--- src/rtl/fly_pkg.sv ---
// fly_pkg: shared geometry, timing constants and FSM encoding for the fly swarm
package fly_pkg;
    localparam int FLY_COUNT      = 16;
    localparam int IW             = $clog2(FLY_COUNT);
    localparam int COLS           = 8;
    localparam int X0             = 64;
    localparam int Y0             = 40;
    localparam int PITCH_X        = 48;
    localparam int PITCH_Y        = 40;
    localparam int SPRITE         = 32;
    localparam int SCREEN_W       = 640;
    localparam int STEP           = 2;
    localparam int DROP           = 16;
    localparam int INVADE_Y       = 400;
    localparam int RESPAWN_FRAMES = 120;
    localparam int CW             = $clog2(RESPAWN_FRAMES + 1);
    typedef enum logic [2:0] {IDLE, SPAWN, WAIT, SCAN, MOVE, CLEAR, GAMEOVER} state_t;
endpackage

--- src/rtl/fly_swarm_ctrl_if.sv ---
// fly_swarm_ctrl_if: kill-request handshake from collision logic to the swarm
interface fly_swarm_ctrl_if;
    logic                   hit_valid;
    logic [fly_pkg::IW-1:0] hit_idx;
    logic                   hit_ready;
    modport master (output hit_valid, hit_idx, input hit_ready);
    modport slave (input hit_valid, hit_idx, output hit_ready);
endinterface

--- src/rtl/fly_pos_calc.sv ---
// fly_pos_calc: screen position of one fly from its formation slot and the swarm offset
module fly_pos_calc
    import fly_pkg::*;
(
    input  logic [IW-1:0]      idx,
    input  logic signed [10:0] off_x,
    input  logic signed [10:0] off_y,
    output logic [9:0]         x,
    output logic [9:0]         y
);
    assign x = 10'(X0 + (int'(idx) % COLS) * PITCH_X + int'(off_x));
    assign y = 10'(Y0 + (int'(idx) / COLS) * PITCH_Y + int'(off_y));
endmodule

--- src/rtl/fly_swarm_ctrl.sv ---
// fly_swarm_ctrl: formation state, per-frame extent scan and edge bounce, kills,
// wave clear with delayed respawn, and invasion detection.
module fly_swarm_ctrl
    import fly_pkg::*;
(
    input  logic                    clk,
    input  logic                    rst_n,
    input  logic                    start,
    input  logic                    frame_tick,
    fly_swarm_ctrl_if.slave         hit,
    output logic [10*FLY_COUNT-1:0] fly_x_flat,
    output logic [10*FLY_COUNT-1:0] fly_y_flat,
    output logic [FLY_COUNT-1:0]    fly_alive,
    output logic                    wave_clear,
    output logic                    invaded
);
    state_t state, state_n;
    logic [IW-1:0] idx, idx_n;
    logic [9:0] min_x, min_n, max_x, max_n, max_y, maxy_n;
    logic signed [10:0] off_x, offx_n, off_y, offy_n;
    logic dir, dir_n;
    logic [CW-1:0] cnt, cnt_n;
    logic [FLY_COUNT-1:0] alive_n;
    logic [9:0] fx [FLY_COUNT];
    logic [9:0] fy [FLY_COUNT];
    logic [9:0] px [FLY_COUNT];
    logic [9:0] py [FLY_COUNT];
    logic load, wc_n, inv_n, ready, bounce, hit_ok;

    // positions are computed from the next offsets so SPAWN/MOVE reload in one cycle
    for (genvar i = 0; i < FLY_COUNT; i++) begin : g_fly
        fly_pos_calc u_pos (.idx(IW'(i)), .off_x(offx_n), .off_y(offy_n), .x(px[i]), .y(py[i]));
        assign fly_x_flat[10*i +: 10] = fx[i];
        assign fly_y_flat[10*i +: 10] = fy[i];
    end

    assign hit.hit_ready = ready;
    assign hit_ok = hit.hit_valid && ready && fly_alive[hit.hit_idx];
    // dir=1 means the formation is moving left
    assign bounce = dir ? (int'(min_x) < STEP) : (int'(max_x) + STEP > SCREEN_W - SPRITE);

    always_comb begin
        state_n = state;
        idx_n   = idx;
        min_n   = min_x;
        max_n   = max_x;
        maxy_n  = max_y;
        offx_n  = off_x;
        offy_n  = off_y;
        dir_n   = dir;
        cnt_n   = cnt;
        alive_n = fly_alive;
        wc_n    = 1'b0;
        inv_n   = invaded;
        load    = 1'b0;
        case (state)
            IDLE, GAMEOVER: state_n = start ? SPAWN : state;
            SPAWN: begin
                offx_n  = '0;
                offy_n  = '0;
                dir_n   = 1'b0;
                alive_n = '1;
                inv_n   = 1'b0;
                load    = 1'b1;
                state_n = WAIT;
            end
            WAIT: if (frame_tick) begin
                state_n = SCAN;
                idx_n   = '0;
                min_n   = '1;
                max_n   = '0;
                maxy_n  = '0;
            end
            SCAN: begin
                if (fly_alive[idx]) begin
                    min_n  = fx[idx] < min_x ? fx[idx] : min_x;
                    max_n  = fx[idx] > max_x ? fx[idx] : max_x;
                    maxy_n = fy[idx] > max_y ? fy[idx] : max_y;
                end
                idx_n   = idx + 1'b1;
                state_n = idx == IW'(FLY_COUNT - 1) ? MOVE : SCAN;
            end
            MOVE: begin
                dir_n   = bounce ? ~dir : dir;
                offy_n  = bounce ? off_y + 11'(DROP) : off_y;
                offx_n  = bounce ? off_x : dir ? off_x - 11'(STEP) : off_x + 11'(STEP);
                load    = 1'b1;
                inv_n   = int'(max_y) + (bounce ? DROP : 0) >= INVADE_Y;
                state_n = inv_n ? GAMEOVER : WAIT;
            end
            CLEAR: if (frame_tick) begin
                cnt_n   = cnt + 1'b1;
                state_n = int'(cnt) + 1 == RESPAWN_FRAMES ? SPAWN : CLEAR;
            end
            default: state_n = IDLE;
        endcase
        if (hit_ok) begin
            alive_n[hit.hit_idx] = 1'b0;
            if (alive_n == '0) begin
                wc_n    = 1'b1;
                state_n = CLEAR;
                cnt_n   = '0;
                inv_n   = invaded;
            end
        end
    end

    always_ff @(posedge clk) begin
        if (!rst_n) begin
            state      <= IDLE;
            idx        <= '0;
            min_x      <= '1;
            max_x      <= '0;
            max_y      <= '0;
            off_x      <= '0;
            off_y      <= '0;
            dir        <= 1'b0;
            cnt        <= '0;
            fly_alive  <= '0;
            wave_clear <= 1'b0;
            invaded    <= 1'b0;
            ready      <= 1'b0;
            for (int i = 0; i < FLY_COUNT; i++) begin
                fx[i] <= '0;
                fy[i] <= '0;
            end
        end else begin
            state      <= state_n;
            idx        <= idx_n;
            min_x      <= min_n;
            max_x      <= max_n;
            max_y      <= maxy_n;
            off_x      <= offx_n;
            off_y      <= offy_n;
            dir        <= dir_n;
            cnt        <= cnt_n;
            fly_alive  <= alive_n;
            wave_clear <= wc_n;
            invaded    <= inv_n;
            ready      <= state_n inside {WAIT, SCAN, MOVE, CLEAR};
            if (load) begin
                for (int i = 0; i < FLY_COUNT; i++) begin
                    fx[i] <= px[i];
                    fy[i] <= py[i];
                end
            end
        end
    end
endmodule

--- src/flat_wrapper.sv ---
// flat-port wrapper written by rule: the top's interface ports become plain ports
module fly_swarm_ctrl_flat import fly_pkg::*;
  (clk, rst_n, start, frame_tick, fly_x_flat, fly_y_flat, fly_alive, wave_clear, invaded, hit_hit_valid, hit_hit_idx, hit_hit_ready);
  fly_swarm_ctrl_if hit_i ();
  input  logic clk;
  input  logic rst_n;
  input  logic start;
  input  logic frame_tick;
  output logic [10*FLY_COUNT-1:0] fly_x_flat;
  output logic [10*FLY_COUNT-1:0] fly_y_flat;
  output logic [FLY_COUNT-1:0] fly_alive;
  output logic wave_clear;
  output logic invaded;
  input wire logic [$bits(hit_i.hit_valid)-1:0] hit_hit_valid;
  input wire logic [$bits(hit_i.hit_idx)-1:0] hit_hit_idx;
  output wire logic [$bits(hit_i.hit_ready)-1:0] hit_hit_ready;
  assign hit_i.hit_valid = hit_hit_valid;
  assign hit_i.hit_idx = hit_hit_idx;
  assign hit_hit_ready = hit_i.hit_ready;
  fly_swarm_ctrl u_core (.clk(clk), .rst_n(rst_n), .start(start), .frame_tick(frame_tick), .hit(hit_i), .fly_x_flat(fly_x_flat), .fly_y_flat(fly_y_flat), .fly_alive(fly_alive), .wave_clear(wave_clear), .invaded(invaded));
endmodule
--- config.mk ---
export PLATFORM = asap7
export DESIGN_NAME = fly_swarm_ctrl_flat
export DESIGN_NICKNAME = d
export VERILOG_FILES = /design/src/rtl/fly_pkg.sv /design/src/rtl/fly_swarm_ctrl_if.sv /design/src/rtl/fly_pos_calc.sv /design/src/rtl/fly_swarm_ctrl.sv /design/src/flat_wrapper.sv
export SDC_FILE = /design/constraint.sdc
export NUM_CORES = 1
export LEC_CHECK = 0
export BUFFER_PORTS_ARGS = -buffer_cell BUFx2_ASAP7_75t_R
export CORE_AREA = 1.5 1.5 25.9 26.1
export CORNER = BC
export DETAILED_ROUTE_END_ITERATION = 12
export DIE_AREA = 0 0 27.4 27.6
export SYNTH_ARGS = -nofsm -noshare
export SYNTH_HDL_FRONTEND = slang
export SYNTH_SLANG_ARGS = --single-unit
--- constraint.sdc ---
# times in ps, capacitances in fF
create_clock -name clk -period 700 [get_ports clk]
set_input_delay 35 -clock clk [delete_from_list [all_inputs] [get_ports clk]]
set_output_delay 35 -clock clk [all_outputs]
set_load 3 [all_outputs]
==> impl_summary.log, run 1 <==
INFO  metric slew-limit-headroom = 31.8%
INFO  metric area.growth.synth_to_final = 9.08%
INFO  metric power.static_leakage = 0.132 µW
INFO  metric report.final.slew_viol_count = 0
INFO  metric cts_buffers = 17
INFO  metric detail_route.wirelength = 4680 µm
INFO  metric crit_type = reg2reg
INFO  metric yosys_register_bits = 191
INFO  metric switching_share = 26.0%
INFO  metric globalRoute.totalOverflow = 0
INFO  metric final.setup_skew = 5.57 ps
INFO  metric fp-row-count = 90
INFO  metric die_w = 27.4 µm
INFO  metric cts_tree = done
INFO  metric cells_resized_by_post_cts_repair = 0
INFO  metric ios = 348
INFO  metric seq_area_frac_synth = 31.6%
INFO  metric nFillCells = 2683
INFO  metric tns = 0 ps
INFO  metric status = finished clean
INFO  metric ctsLongestPathBuffers = 2
INFO  metric post_synth_num_cell_types = 48
INFO  metric worst_path_largest_cell_delay = 105 ps
INFO  metric post_route_cells_drive_above_1_share = 40.4%
INFO  metric final_hold_viol_count = 0
INFO  metric routedWlPerCell = 2.62 µm
INFO  metric cp_slowest_cell = DFFHQNx1
INFO  metric timing.final.crit_share = 59.5%
INFO  metric final_antenna_net_count = 0
INFO  metric grt.busiest_layer = M2
INFO  metric min_path_type = in2reg
INFO  metric worst-slew-pin-transition = 218 ps
INFO  metric fin_nets = 1600
INFO  metric finalSetupViolCount = 0
INFO  metric cts.reportedPaths.clkPinSlew = 11 ps
INFO  metric worst-path-max-fanout = 27
INFO  metric seq_power_share = 41.7%
INFO  metric vias_post_dr = 13200
INFO  metric multiInputGateArea = 89.5 µm²
INFO  metric syn-instance-count = 1515
INFO  metric global_route_m2_usage = 16.2%
INFO  metric synth_fp_nets = 1525
INFO  metric cellInternalPower = 802 µW
INFO  metric sequential_cell_area = 55.7 µm²
INFO  metric most_common_flop_cell_mapped_by_yosys = DFFHQNx1
INFO  metric globalplace.congestion = 0.580
INFO  metric critPathLaunchType = flip-flop
INFO  metric first_global_vias = 11900
INFO  metric coreArea = 592 µm²
INFO  metric share_clk_of_total_power = 44.3%
INFO  metric ys_async_sr_fraction = 0%
INFO  metric timing.critical_path.required = 750 ps
INFO  metric critical_path.endpoint_type = flip-flop
INFO  metric detailedRoute.firstIterationViolations = 315
INFO  metric final-instance-count-excl-fill = 1783
INFO  metric root_buffer = BUFx8
INFO  metric clkLatencyLatePin = 62 ps
INFO  metric fin_util = 32.5%
INFO  metric critical_path.cell_chain = AOI21x1 > AND2x4 > AOI21x1 > XNOR2x2 > AND3x1 > AND5x1 > AO211x2 > OA221x2 > AND3x1 > OA21x2
INFO  metric pwr-share-comb = 14.0%
INFO  metric m3_usage = 14.3%
INFO  metric drt_pass1_iterations = 4
INFO  metric power.switching = 283 µW
INFO  metric vdd_ir_drop_max = 2.00 mV
INFO  metric insertedDiodeCount = 0
INFO  metric first_pass_grt_wire_length = 6940 µm
INFO  metric syn_area_per_cell = 0.116 µm²
INFO  metric timing.fmax = 2400 MHz
INFO  metric track_usage = 7.21%
INFO  metric placement.io_buffers = 347
INFO  metric pin_count_of_the_biggest_net_entering_global_routing = 66
INFO  metric ys.warnings.count = 1
INFO  metric h-tree-depth = 4
INFO  metric power.density_cell_area = 5640 nW/µm²
INFO  metric grt_setup_unrepaired = no
INFO  metric half_perimeter_wire_length_after_detailed_placement = 3630 µm
INFO  metric dr_drc_count = 0
INFO  metric global_route.usage.m4 = 2.19%
INFO  metric max_cap_viol_count = 0
INFO  metric fp.dieArea = 756 µm²
INFO  metric critical_path_arrival = 467 ps
INFO  metric finalWorstPathRequiredPeriod = 416 ps
INFO  metric dp_cells = 1750
INFO  metric synth_area = 176 µm²
INFO  metric starting_density_of_the_core = 29.8%
INFO  metric numClockSinks = 191
INFO  metric die-height = 27.6 µm
INFO  metric route.detailed.vias_per_inst = 7.42
[power groups by stage]
stage,Clock (µW),Sequential (µW),Combinational (µW)
finish,481,452,152
CTS,486,453,153
global route,499,453,159
floorplan,0,458,132
detailed placement,0,465,152
global placement,0,465,152
[timing repair]
action	in CTS	in global routing
setup buffers	0	0
endpoints found under the hold margin	2	0
hold buffers	1	0
[worst paths after layout]
check,startpoint,endpoint,slack [ps],depth (start not counted)
setup / recovery,flip-flop,u_core.max_x[1]$_SDFFE_PN0P_,284,10
hold / removal,frame_tick,u_core.cnt[0]$_SDFF_PN0_,5,3
setup reg to reg,flip-flop,u_core.max_x[1]$_SDFFE_PN0P_,284,10
hold reg to reg,u_core.fy[7][5]$_SDFFCE_PN0P_,u_core.fy[7][5]$_SDFFCE_PN0P_,35,1
[sequential cells by signal (all words and copies together) (netlist names), named ones only]
name and cells:
u_core.wave_clear 1, u_core.hit.hit_ready 1, u_core.min_x 10, u_core.idx 4, u_core.dir 1, u_core.fly_alive 16, u_core.invaded 1, u_core.off_y 10
u_core.cnt 7, u_core.max_y 10, u_core.state 3, u_core.off_x 10, u_core.max_x 10, u_core.fy 27, u_core.fx 76
[placed cells by master (no fill, tap or decap), types with 13 or more instances in the layout]
master and count:
OA21x2 66, AOI21x1 26, XNOR2x2 31, AO21x1 107, AND3x1 79, AO32x1 20
OR3x1 47, OR4x1 13, OA211x2 43, DFFHQNx1 190, AO22x1 21, AND2x2 55
OAI21x1 60, BUFx2 351, BUFx16f 16, XOR2x2 17, NOR2x1 57, NAND2x1 86
INVx1 186
[through the flow]
step           instance area, µm²  power (µW)  worst slack, ps  hold WS, ps
3_5_place_dp                  184         617              283         35.0
6_report                      192        1090              284         5.07
5_1_grt                       192        1110              269         1.18
2_1_floorplan                 176         591              375         34.0
3_3_place_gp                  184         617              289         34.8
4_1_cts                       192        1090              285        0.323
[per-layer routing]
layer,share of wire (%),vias up,wire length (µm)
M4,9.0,237,421
M5,4.8,0,223
M6,0,0,0
M3,47,844,2210
M2,39,7138,1820
M1,-,5017,-
M7,0,-,0
[final cells by class]
cell class	instances	share of cell area [%]
timing repair buffer	351	13.3
clock buffer	28	3.92
clock inverter	4	0.182
tap	180	2.73
inverter	189	4.32
sequential	191	29.0
multi-input combinational	840	46.6
[logic make-up (layout without fill, tap and decap cells)]
family,count (synthesis),count (layout),synth area share [%]
AO/OA/AOI/OAI,398,398,25.8
AND/OR/NAND/NOR,381,381,19.6
adder cells (fa/ha/maj),12,12,0.934
buffers and inverters,484,572,17.6
flip-flops,191,191,31.6
XOR/XNOR,49,49,4.47
[cell usage after synthesis, types with 43 or more instances]
cell type | count | share of area (%)
OAI21x1 | 60 | 4.0
AO21x1 | 107 | 5.3
AND3x1 | 79 | 3.9
NOR2x1 | 57 | 2.8
OR3x1 | 48 | 2.4
AND2x2 | 55 | 2.7
DFFHQNx1 | 191 | 32
NAND2x1 | 86 | 4.3
OA21x2 | 66 | 3.8
OA211x2 | 43 | 2.8
INVx1 | 186 | 4.6
BUFx2 | 273 | 11
[critical path: cells and delay by family, from the launching register on]
| kind | cells | cell delay [ps] |
|---|---|---|
| AO/OA/AOI/OAI | 5 | 158 |
| XOR/XNOR | 1 | 26 |
| flip-flops | 1 | 105 |
| AND/OR/NAND/NOR | 4 | 103 |
Note: power is estimated with default switching activity, not from simulation.
==> run 2, diff against run 1 <==
- clock period: 700 -> 370 ps (I/O delays scaled with it)
==> run 2 against run 1 <==
Effect of this change: critical path depth grew 1; sequential power grew 88%; die area is the same; via count grew 1.5%; register-to-register slack lost 260 ps; setup slack lost 260 ps; design area grew 1.3%; clock power grew 74%; power grew 83%; combinational power grew 96%; first-iteration DRC count shrank 17%; fmax grew 21%; largest power group is now sequential cells.
==> impl_summary.log, run 2 (synthesis gave the netlist of run 1 again) <==
INFO  metric status = finished clean
INFO  metric regToRegSetupSlack = 25 ps (-259 ps)
INFO  metric fp.dieArea = 756 µm² (unchanged)
INFO  metric starting_density_of_the_core = 29.8% (unchanged)
INFO  metric routedWlPerCell = 2.62 µm (-0.26%)
INFO  metric root_buffer = BUFx8
INFO  metric hold-path-endpoint = u_core.fly_alive[3]$_SDFF_PN0_
INFO  metric grt_setup_unrepaired = no
INFO  metric slew-limit-headroom = 46.3% (+15 points)
INFO  metric power.density_cell_area = 10200 nW/µm² (+81%)
INFO  metric r2r_cells = 11 (+1)
INFO  metric nFillCells = 2725 (+1.6%)
INFO  metric first_pass_grt_wire_length = 6990 µm (+0.72%)
INFO  metric timing.final.crit_share = 93.3% (+34 points)
INFO  metric drt_pass1_iterations = 6 (+2)
INFO  metric clkLatencyLatePin = 63 ps (about the same)
INFO  metric vdd_ir_drop_max = 3.27 mV (+63%)
INFO  metric insertedDiodeCount = 0 (unchanged)
INFO  metric globalRoute.totalOverflow = 0 (unchanged)
INFO  metric max_cap_viol_count = 0 (unchanged)
INFO  metric fp-row-count = 90 (unchanged)
INFO  metric final_antenna_net_count = 0 (unchanged)
INFO  metric preCtsSetupSlack = 34.1 ps (-248 ps)
INFO  metric cts.reportedPaths.clkPinSlew = 12 ps (about the same)
INFO  metric detail_route.wirelength = 4740 µm (+1.5%)
INFO  metric smallest_setup_slack_after_layout = 24.7 ps (-259 ps)
INFO  metric half_perimeter_wire_length_after_detailed_placement = 3790 µm (+4.3%)
INFO  metric pwr-share-comb = 15.0% (+1.0 points)
INFO  metric finalSetupViolCount = 0 (unchanged)
INFO  metric min_path_type = in2reg
INFO  metric grt.busiest_layer = M2
INFO  metric finalWorstPathRequiredPeriod = 345 ps (-71.2 ps)
INFO  metric worst-slew-pin-transition = 172 ps (-46.4 ps)
INFO  metric detailedRoute.firstIterationViolations = 263 (-17%)
INFO  metric numClockSinks = 191 (unchanged)
INFO  metric report.final.slew_viol_count = 0 (unchanged)
INFO  metric placement.io_buffers = 347 (unchanged)
INFO  metric first_global_vias = 12000 (+1.1%)
INFO  metric die-height = 27.6 µm (unchanged)
INFO  metric critPathLaunchType = flip-flop
INFO  metric fin_nets = 1631 (+1.9%)
INFO  metric worst-path-max-fanout = 35 (+30%)
INFO  metric mostFrequentLayoutCell = BUFx2
INFO  metric min_path_cells = 4 (+1)
INFO  metric multiInputGateArea = 89.5 µm² (unchanged)
INFO  metric coreArea = 592 µm² (unchanged)
INFO  metric cts_setup_buffers = 0 (unchanged)
INFO  metric global_route_m2_usage = 16.3% (+0.17 points)
INFO  metric timing.fmax = 2900 MHz (+21%)
INFO  metric tns = 0 ps (unchanged)
INFO  metric final_hold_viol_count = 0 (unchanged)
INFO  metric globalplace.congestion = 0.584 (+0.66%)
INFO  metric die_w = 27.4 µm (unchanged)
INFO  metric ctsLongestPathBuffers = 2 (unchanged)
INFO  metric hold_path_startpoint = hit_hit_valid
INFO  metric share_clk_of_total_power = 42.2% (-2.1 points)
INFO  metric post_route_cells_drive_above_1_share = 41.6% (+1.1 points)
INFO  metric area.growth.synth_to_final = 10.5%
INFO  metric ios = 348 (unchanged)
INFO  metric timing.critical_path.required = 425 ps (-325 ps)
INFO  metric m3_usage = 14.9% (+0.51 points)
INFO  metric power.static_leakage = 0.136 µW (+2.4%)
INFO  metric sequential_cell_area = 55.7 µm² (unchanged)
INFO  metric crit_type = reg2reg
INFO  metric track_usage = 7.26% (+0.050 points)
INFO  metric final.setup_skew = 6.23 ps (+0.660 ps)
INFO  metric switching_share = 27.6% (+1.6 points)
INFO  metric pin_count_of_the_biggest_net_entering_global_routing = 69 (+4.5%)
INFO  metric vias_post_dr = 13400 (+1.5%)
INFO  metric cellInternalPower = 1440 µW (+79%)
INFO  metric cts_tree = done
INFO  metric largest_register = u_core.fx
INFO  metric cts_buffers = 17 (unchanged)
INFO  metric route.detailed.vias_per_inst = 7.40 (-0.28%)
INFO  metric critical_path_arrival = 400 ps (-66 ps)
INFO  metric seq_power_share = 42.8% (+1.1 points)
INFO  metric dr_drc_count = 0 (unchanged)
INFO  metric critical_path.endpoint_type = flip-flop
INFO  metric h-tree-depth = 4 (unchanged)
INFO  metric reg2reg_to = u_core.max_x[9]$_SDFFE_PN0P_
INFO  metric number_of_flip_flops_under_the_largest_register_name = 76 (unchanged)
INFO  metric global_route.usage.m4 = 1.70% (-0.49 points)
INFO  metric power.switching = 548 µW (+94%)
INFO  metric most-common-layout-cells = BUFx2, DFFHQNx1, INVx1, AO21x1, NAND2x1
INFO  metric biggestRegsByFlops = u_core.fx (76), u_core.fy (27), u_core.fly_alive (16)
INFO  metric power.total = 1990 µW (+83%)
## run 2: layer usage
metal	share of wire (%)	wire [µm]
M4	7.4	352
M5	4.6	217
M6	0	0
M7	0	0
M3	48	2290
M2	40	1880
## run 2: power groups by stage
stage / Combinational [µW] / Sequential [µW] / Clock, µW
after global routing: 311 / 852 / 869
after floorplan: 251 / 867 / 0
after global placement: 297 / 875 / 0
final: 298 / 851 / 838
after detailed placement: 298 / 875 / 0
after CTS: 300 / 851 / 847
## run 2: worst max-delay path by stage
stage,from,to,slack [ps],cells after the start
5_1_grt,flip-flop,u_core.max_x[9]$_SDFFE_PN0P_,21,11
6_report,flip-flop,u_core.max_x[9]$_SDFFE_PN0P_,25,11
3_5_place_dp,flip-flop,u_core.max_x[3]$_SDFFE_PN0P_,34,11
2_1_floorplan,u_core.dir$_SDFFE_PN0P_,u_core.fx[8][9]$_SDFFCE_PN0P_,45,14
3_3_place_gp,flip-flop,u_core.max_x[8]$_SDFFE_PN0P_,36,11
4_1_cts,flip-flop,u_core.max_x[9]$_SDFFE_PN0P_,35,11
## run 2: timing repair
item | 4_1_cts | 5_1_grt
endpoints found under the hold margin | 10 | 0
resized for setup | 0 | 0
hold buffers | 6 | 0
## run 2: through the flow
step / cells / utilization [%] / area [µm²] / hold WS (ps)
final: 1814 / 32.9 / 195 / 5.51
after global routing: 1814 / 32.9 / 195 / 3.98
after CTS: 1814 / 32.9 / 195 / 1.31
after detailed placement: 1776 / 31.6 / 187 / 34.9
after global placement: 1776 / 31.6 / 187 / 34.7
after floorplan: 1515 / - / 176 / 33.0
## run 2: area by class of cell
| type | count | area share, % |
|---|---|---|
| Sequential cell | 191 | 28.6 |
| Multi-Input combinational cell | 840 | 46.0 |
| Inverter | 189 | 4.27 |
| Tap cell | 180 | 2.69 |
| Clock buffer | 22 | 3.20 |
| Clock inverter | 10 | 0.666 |
| Timing Repair Buffer | 382 | 14.6 |
## run 2: worst max-delay path, stage by stage, from the launching register on
cell	delay [ps]
DFFHQNx2	55
BUFx6f	24
NOR2x1	14
AO21x1	21
AO221x1	24
NAND2x1	12
NAND2x1	17
OA221x2	37
AO211x2	18
OA221x2	51
AND3x1	23
OA21x2	16
==> run 3, diff against run 2 <==
- clock period: 370 -> 440 ps (I/O delays scaled with it)
==> run 3 against run 2 <==
Effect of this change: fmax fell by 8.2%; power decreased by 14%; combinational power decreased by 18%; via count shrank 0.33%; highest routed layer unchanged.
==> impl_summary.log, run 3 (synthesis gave the netlist of run 1 again) <==
INFO  metric status = finished clean
INFO  metric clkLatencyLatePin = 63 ps (about the same)
INFO  metric m4_wirelength = 351 µm (-0.28%)
INFO  metric vdd_ir_drop_max = 4.16 mV (+27%)
INFO  metric min_path_cells = 3 (-1)
INFO  metric crit_type = reg2reg
INFO  metric starting_density_of_the_core = 29.8% (unchanged)
INFO  metric worst-path-max-fanout = 11 (-69%)
INFO  metric drt_pass1_iterations = 4 (-2)
INFO  metric worst-slew-pin-transition = 165 ps (-6.79 ps)
INFO  metric sequential_cell_area = 55.7 µm² (unchanged)
INFO  metric count_of_hold_fix_buffers_inserted_at_cts = 4 (-2)
INFO  metric route.detailed.vias_per_inst = 7.45 (+0.62%)
INFO  metric post_route_cells_drive_above_1_share = 40.9% (-0.61 points)
INFO  metric critPathLaunchType = flip-flop
INFO  metric half_perimeter_wire_length_after_detailed_placement = 3760 µm (-0.67%)
INFO  metric pwr-share-comb = 14.3% (-0.7 points)
INFO  metric timing.critical_path.mode_cell = XNOR2x2
INFO  metric power.switching = 462 µW (-16%)
INFO  metric cells_resized_by_post_cts_repair = 0 (unchanged)
INFO  metric pin_count_of_the_biggest_net_entering_global_routing = 68 (-1.4%)
INFO  metric die_w = 27.4 µm (unchanged)
INFO  metric insertedDiodeCount = 0 (unchanged)
INFO  metric global_route.usage.m4 = 1.78% (+0.086 points)
INFO  metric slew-limit-headroom = 48.4% (+2.1 points)
INFO  metric mostFrequentLayoutCell = BUFx2
INFO  metric first_global_vias = 12000 (-0.38%)
INFO  metric report.final.slew_viol_count = 0 (unchanged)
INFO  metric h-tree-depth = 4 (unchanged)
INFO  metric critical_path.cell_chain = INVx2 > FAx1 > NAND2x1 > OR3x1 > AND2x2 > XNOR2x2 > AO21x1 > OR3x2 > NAND3x1 > XNOR2x2 > OAI22x1
INFO  metric power.static_leakage = 0.134 µW (-1.2%)
INFO  metric final_antenna_net_count = 0 (unchanged)
INFO  metric m3_usage = 14.8% (-0.10 points)
INFO  metric globalRoute.totalOverflow = 0 (unchanged)
INFO  metric fp-row-count = 90 (unchanged)
INFO  metric globalplace.congestion = 0.580 (-0.58%)
INFO  metric dr_drc_count = 0 (unchanged)
INFO  metric timing.fmax = 2660 MHz (-8.2%)
INFO  metric total_length_of_routed_m3_wires = 2280 µm (-0.48%)
INFO  metric final_hold_viol_count = 0 (unchanged)
INFO  metric fin_nets = 1614 (-1.0%)
INFO  metric root_buffer = BUFx8
INFO  metric die-height = 27.6 µm (unchanged)
INFO  metric max_cap_viol_count = 0 (unchanged)
INFO  metric post_dp_cell_area = 185 µm² (-0.73%)
INFO  metric power.density_cell_area = 8840 nW/µm² (-13%)
INFO  metric postLayoutCellArea = 193 µm² (-0.73%)
INFO  metric final.setup_skew = 6.31 ps (+0.0834 ps)
INFO  metric nFillCells = 2723 (-0.073%)
INFO  metric tns = 0 ps (unchanged)
INFO  metric cp_slowest_cell = DFFHQNx1
INFO  metric cts_tree = done
INFO  metric ios = 348 (unchanged)
INFO  metric number_of_flip_flops_under_the_largest_register_name = 76 (unchanged)
INFO  metric grt_setup_unrepaired = no
INFO  metric placement.io_buffers = 347 (unchanged)
INFO  metric detailedRoute.firstIterationViolations = 283 (+7.6%)
INFO  metric r2r_cells = 11 (unchanged)
INFO  metric track_usage = 7.29% (+0.027 points)
INFO  metric largest_register = u_core.fx
INFO  metric share_clk_of_total_power = 43.6% (+1.4 points)
INFO  metric most-common-layout-cells = BUFx2, DFFHQNx1, INVx1, AO21x1, NAND2x1
INFO  metric cts.reportedPaths.clkPinSlew = 11 ps (about the same)
INFO  metric coreArea = 592 µm² (unchanged)
INFO  metric area.growth.synth_to_final = 9.67%
INFO  metric finalSetupViolCount = 0 (unchanged)
INFO  metric critical_path_arrival = 423 ps (+22 ps)
INFO  metric finalWorstPathRequiredPeriod = 376 ps (+30.8 ps)
INFO  metric worst_path_largest_cell_delay = 63 ps (+7 ps)
INFO  metric vias_post_dr = 13400 (-0.33%)
INFO  metric first_pass_grt_wire_length = 7030 µm (+0.46%)
INFO  metric cellInternalPower = 1250 µW (-13%)
INFO  metric biggestRegsByFlops = u_core.fx (76), u_core.fy (27), u_core.fly_alive (16)
INFO  metric cts_setup_buffers = 0 (unchanged)
INFO  metric wirelength_m2 = 1880 µm (-0.21%)
INFO  metric fin_hold_ws = 5.62 ps (+0.109 ps)
INFO  metric global_route_m2_usage = 16.5% (+0.13 points)
INFO  metric grt.busiest_layer = M2
INFO  metric seq_power_share = 42.0% (-0.8 points)
INFO  metric numClockSinks = 191 (unchanged)
INFO  metric min_path_type = in2reg
INFO  metric multiInputGateArea = 89.5 µm² (unchanged)
INFO  metric ctsLongestPathBuffers = 2 (unchanged)
INFO  metric routedWlPerCell = 2.64 µm (+0.80%)
INFO  metric critical_path.endpoint_type = flip-flop
INFO  metric timing.critical_path.required = 487 ps (+62 ps)
INFO  metric timing.final.crit_share = 85.5% (-7.9 points)
INFO  metric switching_share = 27.1% (-0.55 points)
INFO  metric detail_route.wirelength = 4740 µm (-0.15%)
INFO  metric fp.dieArea = 756 µm² (unchanged)
INFO  metric cts_buffers = 17 (unchanged)
==> run 3: cell count changes in the layout (fill, tap and decap cells not counted) <==
cell,delta
BUFx12,+1
BUFx2,-2
BUFx24,+1
BUFx3,-14
BUFx4f,-1
BUFx6f,-1
CKINVDCx5p33,-2
INVx3,-2
INVx5,+2
INVx6,+1
==> run 3: layer usage <==
metal	vias to the layer above	share of wire [%]
M1	5045	-
M2	7288	40
M3	822	48
M4	230	7.4
M5	0	4.8
M6	0	0
M7	-	0
==> run 3: final timing paths <==
kind / start / slack [ps] / endpoint
max: u_core.dir$_SDFFE_PN0P_ / 64 / u_core.fx[15][9]$_SDFFCE_PN0P_
min: hit_hit_idx[0] / 6 / u_core.fly_alive[8]$_SDFF_PN0_
max reg2reg: u_core.dir$_SDFFE_PN0P_ / 64 / u_core.fx[15][9]$_SDFFCE_PN0P_
min reg2reg: u_core.fx[2][6]$_SDFFCE_PN0P_ / 35 / u_core.fx[2][6]$_SDFFCE_PN0P_
==> run 3: power groups by stage <==
stage               clock (µW)  sequential, µW  combinational [µW]
finish                     746             718                 245
global route               772             719                 256
CTS                        753             718                 247
detailed placement           0             738                 246
global placement             0             738                 245
floorplan                    0             729                 211
==> run 3: worst max-delay path: cells and delay by family, from the launching register on <==
family,cells,cell delay [ps]
AOI/OAI and AO/OA,2,56
xor gates and xnor gates,2,52
adders and majority gates,1,44
buffers and inverters,1,29
DFF,1,63
and+or+nand+nor,5,112
==> run 3: layout make-up <==
class / instances / share of cell area, %
Multi-Input combinational cell: 840 / 46.3
Timing Repair Buffer: 365 / 13.9
Clock inverter: 9 / 0.430
Inverter: 189 / 4.30
Clock buffer: 23 / 3.51
Tap cell: 180 / 2.71
Sequential cell: 191 / 28.8
==> run 3: metrics by stage <==
| stage | power (µW) | std cells | util, % | worst slack (ps) |
|---|---|---|---|---|
| 2_1_floorplan | 940 | 1515 | - | 115 |
| 3_3_place_gp | 983 | 1761 | 31.3 | 75.8 |
| 3_5_place_dp | 983 | 1761 | 31.3 | 72.0 |
| 4_1_cts | 1720 | 1797 | 32.7 | 71.5 |
| 5_1_grt | 1750 | 1797 | 32.7 | 58.1 |
| 6_report | 1710 | 1797 | 32.7 | 63.9 |
